File: config.mk
export PLATFORM = ihp-sg13g2
export DESIGN_NAME = if_stage
export DESIGN_NICKNAME = d
export VERILOG_FILES = /design/src/rtl/if_stage.sv
export SDC_FILE = /design/constraint.sdc
export NUM_CORES = 1
export LEC_CHECK = 0
export BUFFER_PORTS_ARGS = -buffer_cell sg13g2_buf_2
export CAP_MARGIN = 15
export CORE_ASPECT_RATIO = 1.4
export CORE_MARGIN = 22
export CORE_UTILIZATION = 45
export CTS_CLUSTER_SIZE = 4
export DETAILED_ROUTE_END_ITERATION = 6
export GPL_TIMING_DRIVEN = 0
export HOLD_SLACK_MARGIN = 0.02
export PLACE_DENSITY_LB_ADDON = 0.3
export SYNTH_ARGS = -nofsm -noshare
export SYNTH_HDL_FRONTEND = slang
export SYNTH_SLANG_ARGS = --single-unit
File: constraint.sdc
create_clock -name clk -period 2.8 [get_ports clk]
set_input_delay 0.14 -clock clk [delete_from_list [all_inputs] [get_ports clk]]
set_output_delay 0.14 -clock clk [all_outputs]
set_load 0.01 [all_outputs]
File: src/rtl/if_stage.sv
`default_nettype none
// ============================================================================
// Module   : if_stage
// Purpose  : Instruction-fetch stage: fetch PC, imem address, IF/ID register.
// Revision : 1.0
// ============================================================================
module if_stage #(
    parameter int              XLEN      = 32,
    parameter logic [XLEN-1:0] RESET_PC  = '0,
    parameter logic [31:0]     NOP_INSTR = 32'h0000_0013
) (
    input  logic            clk,
    input  logic            rst,
    input  logic            stall_f,
    input  logic            stall_d,
    input  logic            flush_d,
    input  logic            pc_src_e,
    input  logic [XLEN-1:0] pc_target_e,
    output logic [XLEN-1:0] imem_addr,
    input  logic [31:0]     imem_rdata,
    output logic [31:0]     instr_d,
    output logic [XLEN-1:0] pc_d,
    output logic [XLEN-1:0] pc_plus4_d,
    output logic            valid_d,
    output logic            misalign_err,
    output logic [31:0]     fetch_count
);

    localparam logic [XLEN-1:0] c_pc_step = XLEN'(4);

    logic [XLEN-1:0] r_pc_f;
    logic [31:0]     r_instr_d;
    logic [XLEN-1:0] r_pc_d;
    logic [XLEN-1:0] r_pc_plus4_d;
    logic            r_valid_d;
    logic            r_misalign_err;
    logic [31:0]     r_fetch_count;

    logic [XLEN-1:0] w_pc_plus4;
    logic [XLEN-1:0] w_redirect_pc;
    logic [XLEN-1:0] w_pc_next;
    logic            w_load_d;
    logic            w_target_misaligned;

    assign w_pc_plus4          = r_pc_f + c_pc_step;
    assign w_redirect_pc       = {pc_target_e[XLEN-1:2], 2'b00};
    assign w_target_misaligned = pc_src_e && (pc_target_e[1:0] != 2'b00);
    assign w_load_d            = !flush_d && !stall_d;

    // A redirect wins over a fetch stall so a resolved branch is never lost.
    always_comb begin
        w_pc_next = r_pc_f;
        if (pc_src_e) begin
            w_pc_next = w_redirect_pc;
        end else if (!stall_f) begin
            w_pc_next = w_pc_plus4;
        end
    end

    always_ff @(posedge clk or posedge rst) begin
        if (rst) begin
            r_pc_f <= RESET_PC;
        end else begin
            r_pc_f <= w_pc_next;
        end
    end

    // Flush beats stall: a squashed slot must not hold a wrong-path instruction.
    always_ff @(posedge clk or posedge rst) begin
        if (rst) begin
            r_instr_d    <= NOP_INSTR;
            r_pc_d       <= '0;
            r_pc_plus4_d <= '0;
            r_valid_d    <= 1'b0;
        end else if (flush_d) begin
            r_instr_d    <= NOP_INSTR;
            r_pc_d       <= '0;
            r_pc_plus4_d <= '0;
            r_valid_d    <= 1'b0;
        end else if (!stall_d) begin
            r_instr_d    <= imem_rdata;
            r_pc_d       <= r_pc_f;
            r_pc_plus4_d <= w_pc_plus4;
            r_valid_d    <= 1'b1;
        end
    end

    always_ff @(posedge clk or posedge rst) begin
        if (rst) begin
            r_misalign_err <= 1'b0;
            r_fetch_count  <= '0;
        end else begin
            if (w_target_misaligned) begin
                r_misalign_err <= 1'b1;
            end
            if (w_load_d) begin
                r_fetch_count <= r_fetch_count + 32'd1;
            end
        end
    end

    assign imem_addr    = r_pc_f;
    assign instr_d      = r_instr_d;
    assign pc_d         = r_pc_d;
    assign pc_plus4_d   = r_pc_plus4_d;
    assign valid_d      = r_valid_d;
    assign misalign_err = r_misalign_err;
    assign fetch_count  = r_fetch_count;

endmodule
`default_nettype wire
== After elaboration in Yosys (flattened, before gate mapping) ==
Cells that the tools add are included.

* Reduce and logical (&&, ||, !) cells: 5
* Muxes and demuxes: 10
* Add/sub/neg operators: 2
* Eq/ne operators: 2

{| class="wikitable"
|+ Operators by type and width
! operator !! count
|-
| 32-bit two-way mux || 8
|-
| 32-bit by 1-bit adder with 32-bit output, second input constant || 1
|-
| 32-bit by 3-bit adder with 32-bit output, second input constant || 1
|-
| 2-bit by 1-bit != test with 1-bit output, second input constant || 2
|-
| 1-bit logical AND || 2
|-
| 1-bit logical NOT || 2
|-
| 1-bit two-way mux || 2
|-
| 2-bit nonzero test || 1
|}

* Register bits after elaboration: 162

== Longest topological paths before layout ==
Gate-level depths: netlist of the first run.

* Word-level depth: 3
* Depth in mapped cells: 9
* Gate-level depth less buffers: 5

== Worst setup path before layout of the first run ==
No wires, ideal clock.

* Path type: reg2reg
* Start point: reg r_pc_f[4] (netlist: imem_addr[4])
* End point: reg r_pc_f[20] (netlist: imem_addr[20])
* Period minus slack after synthesis: 1.357 ns
* Cell stages (with the launch flop): 9
* Buffers on the path: 3
* Setup slack: 1.443 ns
* Data required time: 2.674 ns
* Arrival time: 1.230 ns
* Cells stage by stage: dfrbpq_1 buf_8 nand4_1 or4_1 buf_4 buf_8 nor4_1 xnor2_1 o21ai_1

* Cells in the longest elaborated chain, start to end: 3

{| class="wikitable"
|+ RTL lines
! what !! line !! source
|-
| start, declared || 31 || <nowiki>logic [XLEN-1:0] r_pc_f;</nowiki>
|-
| start signal, assigned || 64 || <nowiki>r_pc_f <= w_pc_next;</nowiki>
|-
| 32-bit by 3-bit adder with 32-bit output || 45 || <nowiki>assign w_pc_plus4 = r_pc_f + c_pc_step;</nowiki>
|-
| 32-bit two-way mux || 55 || <nowiki>end else if (!stall_f) begin</nowiki>
|-
| 32-bit two-way mux || 53 || <nowiki>if (pc_src_e) begin</nowiki>
|}

Every way passes these cells. The select of a mux whose other input is x is not followed.
A chain may end at the register's enable or synchronous reset.

== Worst setup path after layout of the first run ==
* Start point: reg r_pc_f[5] (netlist: imem_addr[5])
* End point: reg r_pc_f[20] (netlist: imem_addr[20])

Same word-level chain as after synthesis.

==> results of run 1 <==
==> cell type report <==
| type | instances | area (sq um) |
|---|---|---|
| multi-input cells | 543 | 5186 |
| clock buffers | 49 | 1504 |
| fillers | 1485 | 11120 |
| inverters | 16 | 88.91 |
| tie cells | 2 | 14.52 |
| plain buffers | 70 | 627.8 |
| flip-flops and latches | 157 | 7691 |
| clock inverters | 3 | 16.33 |
| repair buffers | 362 | 3638 |
==> repair_timing <==
| item | in CTS | in global routing |
|---|---|---|
| setup endpoints to repair | 0 | 0 |
| hold endpoints to repair | 64 | 0 |
| hold buffers | 66 | 0 |
==> metrics by stage <==
step / utilization (%) / std cells / total power, mW / hold WS (ns)
6_report: 62.80 / 1202 / 6.359 / 0.03722
5_1_grt: 62.80 / 1202 / 6.548 / 0.02909
4_1_cts: 62.80 / 1202 / 6.379 / 0.02076
3_5_place_dp: 54.10 / 1084 / 3.872 / 0.2719
3_3_place_gp: 52.43 / 1015 / 3.847 / 0.2709
2_1_floorplan: - / 788 / 3.590 / 0.2356
==> power groups by stage <==
stage	combinational [mW]	sequential [mW]	clock [mW]
floorplan	0.240	3.35	0
global placement	0.510	3.34	0
detailed placement	0.543	3.33	0
CTS	0.604	3.31	2.47
global route	0.655	3.32	2.57
finish	0.599	3.31	2.45
==> path summary, 6_finish.rpt <==
path | from | endpoint | slack, ns
worst max-delay path | imem_addr[5] | imem_addr[20] | 1.08
worst min-delay path | flush_d | fetch_count[1] | 0.04
worst max register to register | imem_addr[5] | imem_addr[20] | 1.08
worst min register to register | fetch_count[31] | fetch_count[31] | 0.28
max in group asynchronous | rst | fetch_count[4] | 1.86
min in group asynchronous | rst | pc_plus4_d[4] | 0.28
==> synthesized netlist by cell type, drive strengths merged <==
| library cell | instances | area (sq um) |
|---|---|---|
| nor4 | 11 | 152.4 |
| and2 | 13 | 117.9 |
| tielo | 1 | 7.258 |
| nor3 | 16 | 145.2 |
| a21oi | 88 | 798.3 |
| a21o | 1 | 12.70 |
| and4 | 4 | 58.06 |
| buf | 70 | 627.8 |
| xnor2 | 67 | 972.5 |
| nor2 | 33 | 250.4 |
| o21ai | 52 | 471.7 |
| and3 | 6 | 76.20 |
| inv | 16 | 87.09 |
| nor2b | 8 | 72.58 |
| nand2 | 178 | 1292 |
| nand3 | 22 | 199.6 |
| xor2 | 21 | 304.8 |
| dfrbpq | 157 | 7691 |
| or2 | 1 | 9.072 |
| or4 | 4 | 58.06 |
| nand2b | 1 | 9.072 |
| nand4 | 17 | 185.1 |
==> state kept, by name, indices dropped and copies added, names as in the netlist <==
signal        count
fetch_count      32
pc_plus4_d       30
pc_d             31
instr_d          32
imem_addr        30
valid_d           1
misalign_err      1
==> metal layers <==
metal   share of wire, %  GRT usage [%]  up-vias
Metal5                 0              0        -
Metal4               3.3         0.2450        0
Metal3                43          15.93      145
Metal2                54          27.89     3268
Metal1                 -              -     3558
==> critical path, stage by stage, from the launching register on <==
cell,delay [ns]
dfrbpq_1,0.26
nand4_1,0.29
or4_1,0.26
buf_4,0.11
buf_8,0.08
buf_1,0.17
nor4_1,0.20
xnor2_1,0.14
o21ai_1,0.08
==> cells by family (layout without fill, tap and decap cells) <==
kind of cell / Yosys count / count (layout) / share of synthesized area, %
other: 1 / 2 / 0.05337
buffers and inverters: 86 / 500 / 5.257
AND/OR/NAND/NOR: 314 / 314 / 19.31
XOR/XNOR: 88 / 88 / 9.393
flip-flops: 157 / 157 / 56.56
AO/OA/AOI/OAI: 141 / 141 / 9.433
==> impl_metrics.tcl, run 1 <==
set metrics [dict create \
    outcome "finished with violations" \
    violations "max-fanout violations" \
    syn_inst 787 \
    crit_path_end_kind "flop" \
    wl_metal4_um 1247 \
    portBuffers 227 \
    dr_wl_metal3_um 16320 \
    fin_crit_ns 1.721 \
    start_util_pct 45.51 \
    clock_latency_ns 0.37 \
    drtAntennaViolNets 0 \
    drive_gt1_share_pct 24.71 \
    cts_tree "built" \
    cts-htree-levels 5 \
    power.internal_mw 5.201 \
    dp_hpwl_um 29020 \
    drc_errors 0 \
    grt_use_total_pct 10.66 \
    insertedDiodeCount 0 \
    startpoint_type "flop" \
    wl_per_cell_um 31.48 \
    chipWidth_um 190.9 \
    root_buffer "buf_8" \
    min_path_type "in -> reg" \
    switchingPower_mw 1.157 \
    dieArea_sq_um 47670 \
    slew_headroom_pct 84.76 \
    leakagePower_nw 841.5 \
    crit_fanout 8 \
    pin_count 232 \
    drt_iter0_drc 338 \
    ff2ff_path_depth 8 \
    clockBufferDepth 3 \
    slew_viol_final 0 \
    switching_share_pct 18.20 \
    rows 54 \
    hold_viol_final 0 \
    first_pass_iters 4 \
    path_clk_slew_ns 0.03 \
    final_nets 1271 \
    fin_crit_sh_pct 61.46 \
    grt_pass1_wl_um 55520 \
    holdPathStages 4 \
    core_area_sq_um 29880 \
    cts_resized 0 \
    yosysWarnings 1 \
    max_freq_ghz 0.5811 \
    critical_path_class "reg -> reg" \
    area_growth_pct 38.00 \
    dp_worst_setup_slack_ns 1.080 \
    synth-seq-area-share_pct 56.56 \
    syn_area_sq_um 13600 \
    power_frac_clock_pct 38.6 \
    crit_arrival_ns 1.97 \
    cts_setup_buffers 0 \
    yosysUniqueCellTypes 27 \
    overflow 0 \
    finalSetupViolations 0 \
    setup-tns-final_ns 0 \
    dpl-instance-area_sq_um 16170 \
    antenna_found_initial 0 \
    drv_cap 0 \
    taps 0 \
    wl_um 37840 \
    vias_per_cell 5.800 \
    final_area_sq_um 18770 \
    fin_skew_ns 0.007271 \
    layout_commonest_cell "buf_2" \
    p_seq_share_pct 52.0 \
    worstMarginPinSlew_ns 0.3822 \
    layout_common_cells "buf_2, nand2_1, dfrbpq_1" \
    die_y_um 249.7 \
    rsz0062_at_grt "no" \
    drt-metal2-wl_um 20280 \
    vias 6971 \
    critPathRequiredTime_ns 3.05 \
    setup_ws_ns 1.079 \
    power_density_nw_per_um2 338.8 \
    gp_congestion 0.5533 \
    ir_worst_vdd_uv 3774 \
    combPwrFrac_pct 9.4 \
    synth.ff_latch_count 157 \
    clock_sink_count 157 \
    drv_fanout 1 \
    cts_made_buffers 49 \
    grt_start_max_net_pins 17 \
    syn_area_per_cell_sq_um 17.28 \
    first_global_vias 7096 \
]
(Power assumes the default switching activity.)
==> inputs of run 2 (changes only) <==
==> constraint.sdc (replaced) <==
create_clock -name clk -period 1.6 [get_ports clk]
set_input_delay 0.08 -clock clk [delete_from_list [all_inputs] [get_ports clk]]
set_output_delay 0.08 -clock clk [all_outputs]
set_load 0.01 [all_outputs]
==> run 2 against run 1 <==
  * The flow still finishes with violations (max-fanout violations)
  * Critical path type unchanged
  * Power increased by 75%
  * Largest cell class unchanged
  * Clock skew about the same
  * Via count grew 0.53%
==> impl_metrics.tcl, run 2 (synthesized netlist as in run 1, its figures left out) <==
set metrics [dict create \
    outcome "finished with violations" \
    violations "max-fanout violations" \
    die_y_um 249.7 \
    drc_errors 0 \
    pin_count 232 \
    dieArea_sq_um 47670 \
    drive_gt1_share_pct 25.66 \
    critical_path_class "reg -> reg" \
    insertedDiodeCount 0 \
    ff2ff_path_depth 11 \
    power_density_nw_per_um2 588.4 \
    clockBufferDepth 3 \
    grt_start_max_net_pins 17 \
    leakagePower_nw 840.8 \
    finalSetupViolations 0 \
    min_path_type "in -> reg" \
    slew_headroom_pct 84.87 \
    startpoint_type "flop" \
    fin_crit_sh_pct 94.77 \
    crit_path_frequent_cell "buf_1" \
    area_growth_pct 39.36 \
    start_util_pct 45.51 \
    gp_congestion 0.5492 \
    grt_use_total_pct 10.53 \
    rows 54 \
    vias 7008 \
    fin_skew_ns 0.007367 \
    setup-tns-final_ns 0 \
    ir_worst_vdd_uv 8280 \
    wl_per_cell_um 31.15 \
    holdPathStages 4 \
    crit_arrival_ns 1.77 \
    core_area_sq_um 29880 \
    finalPower_mw 11.15 \
    layout_commonest_cell "buf_2" \
    fin_crit_ns 1.516 \
    slowest_delay_ns 0.19 \
    hold_viol_final 0 \
    hold_path_end "imem_addr[6]" \
    critPathRequiredTime_ns 1.85 \
    chipWidth_um 190.9 \
    final_nets 1281 \
    timing.rr.start "imem_addr[2]" \
    cp_slowest_cell "dfrbpq_2" \
    slew_viol_final 0 \
    min-delay-start "stall_f" \
    first_pass_iters 5 \
    max_freq_ghz 0.6595 \
    cts_made_buffers 49 \
    grt_pass1_wl_um 54760 \
    taps 0 \
    layout_common_cells "buf_2, nand2_1, dfrbpq_1" \
    clock_sink_count 157 \
    dp_hpwl_um 28790 \
    clock_latency_ns 0.37 \
    cp_cell_sequence "buf_8 -> nand4_1 -> buf_2 -> buf_1 -> buf_1 -> buf_1 -> nor4_2 -> buf_8 -> nand4_1 -> xnor2_1 -> a21o_1" \
    vias_per_cell 5.782 \
    root_buffer "buf_8" \
    crit_fanout 8 \
    regToRegSetupSlack_ns 0.08 \
    crit_path_end_kind "flop" \
    cts_tree "built" \
    drtAntennaViolNets 0 \
    worstReg2RegEnd "pc_plus4_d[31]" \
    drt_iter0_drc 319 \
    overflow 0 \
    wl_um 37750 \
    cts-htree-levels 5 \
    path_clk_slew_ns 0.03 \
    first_global_vias 6998 \
    critical_path.top_delay_family "buffers and inverters" \
    worstMarginPinSlew_ns 0.3793 \
    drv_cap 0 \
    portBuffers 227 \
    antenna_found_initial 0 \
    drv_fanout 1 \
    path_buf_inv 6 \
]
[run 2: changes by cell type in the layout (fill, tap and decap cells not counted), sizes merged]
cell / before / now
dlygate4sd3: 66 / 69
buf: 415 / 422
[run 2: layout make-up]
cell class | count | area (sq um)
fill | 1447 | 10930
timing repair buffer | 373 | 3774
buffer | 69 | 638.7
tie | 2 | 14.52
clock buffer | 49 | 1504
multi-input combinational | 543 | 5207
clock inverter | 3 | 16.33
sequential | 157 | 7704
inverter | 16 | 92.53
[run 2: layer usage]
metal / up-vias / global-route usage [%] / wire (um)
Metal2: 3259 / 27.62 / 20250
Metal4: 0 / 0.07537 / 1201
Metal1: 3583 / - / -
Metal3: 166 / 15.81 / 16290
Metal5: - / 0 / 0
[run 2: timing repair]
item / 4_1_cts / 5_1_grt
setup endpoints to repair: 16 / 26
gates resized for setup: 1 / 14
setup buffers: 3 / 4
hold buffers: 69 / 0
endpoints found under the hold margin: 68 / 0
pin swaps: 2 / 7
[run 2: metrics by stage]
stage          hold WS [ns]  util [%]  setup slack (ns)  instance area (sq um)  std cells
2_1_floorplan        0.1756         -            0.2431                  13610        788
3_3_place_gp         0.2449     52.44           0.06516                  15670       1015
3_5_place_dp         0.2486     54.14           -0.1289                  16180       1085
4_1_cts             0.02168     63.08          0.008137                  18850       1209
5_1_grt             0.03247     63.42          -0.01202                  18950       1212
6_report            0.04617     63.42           0.08375                  18950       1212
[run 2: how the worst max path moves through the flow]
| stage | from | to | slack, ns | cells after the start |
|---|---|---|---|---|
| after CTS | imem_addr[2] | imem_addr[16] | 0.008 | 9 |
| after detailed placement | imem_addr[4] | imem_addr[20] | -0.13 | 9 |
| final | imem_addr[2] | pc_plus4_d[31] | 0.08 | 11 |
| after global placement | imem_addr[5] | imem_addr[22] | 0.07 | 7 |
| after global routing | imem_addr[4] | pc_plus4_d[29] | -0.01 | 12 |
| after floorplan | imem_addr[4] | imem_addr[20] | 0.24 | 8 |
[run 2: power breakdown]
part	internal, mW	switching (mW)
registers	5.64	0.150
clock network	2.97	1.33
logic	0.502	0.553
total	9.11	2.04
[run 2: worst min-delay path, stage by stage]
cell and delay (ns):
buf_2 0.07, nor2_2 0.09, xnor2_1 0.09, o21ai_1 0.05
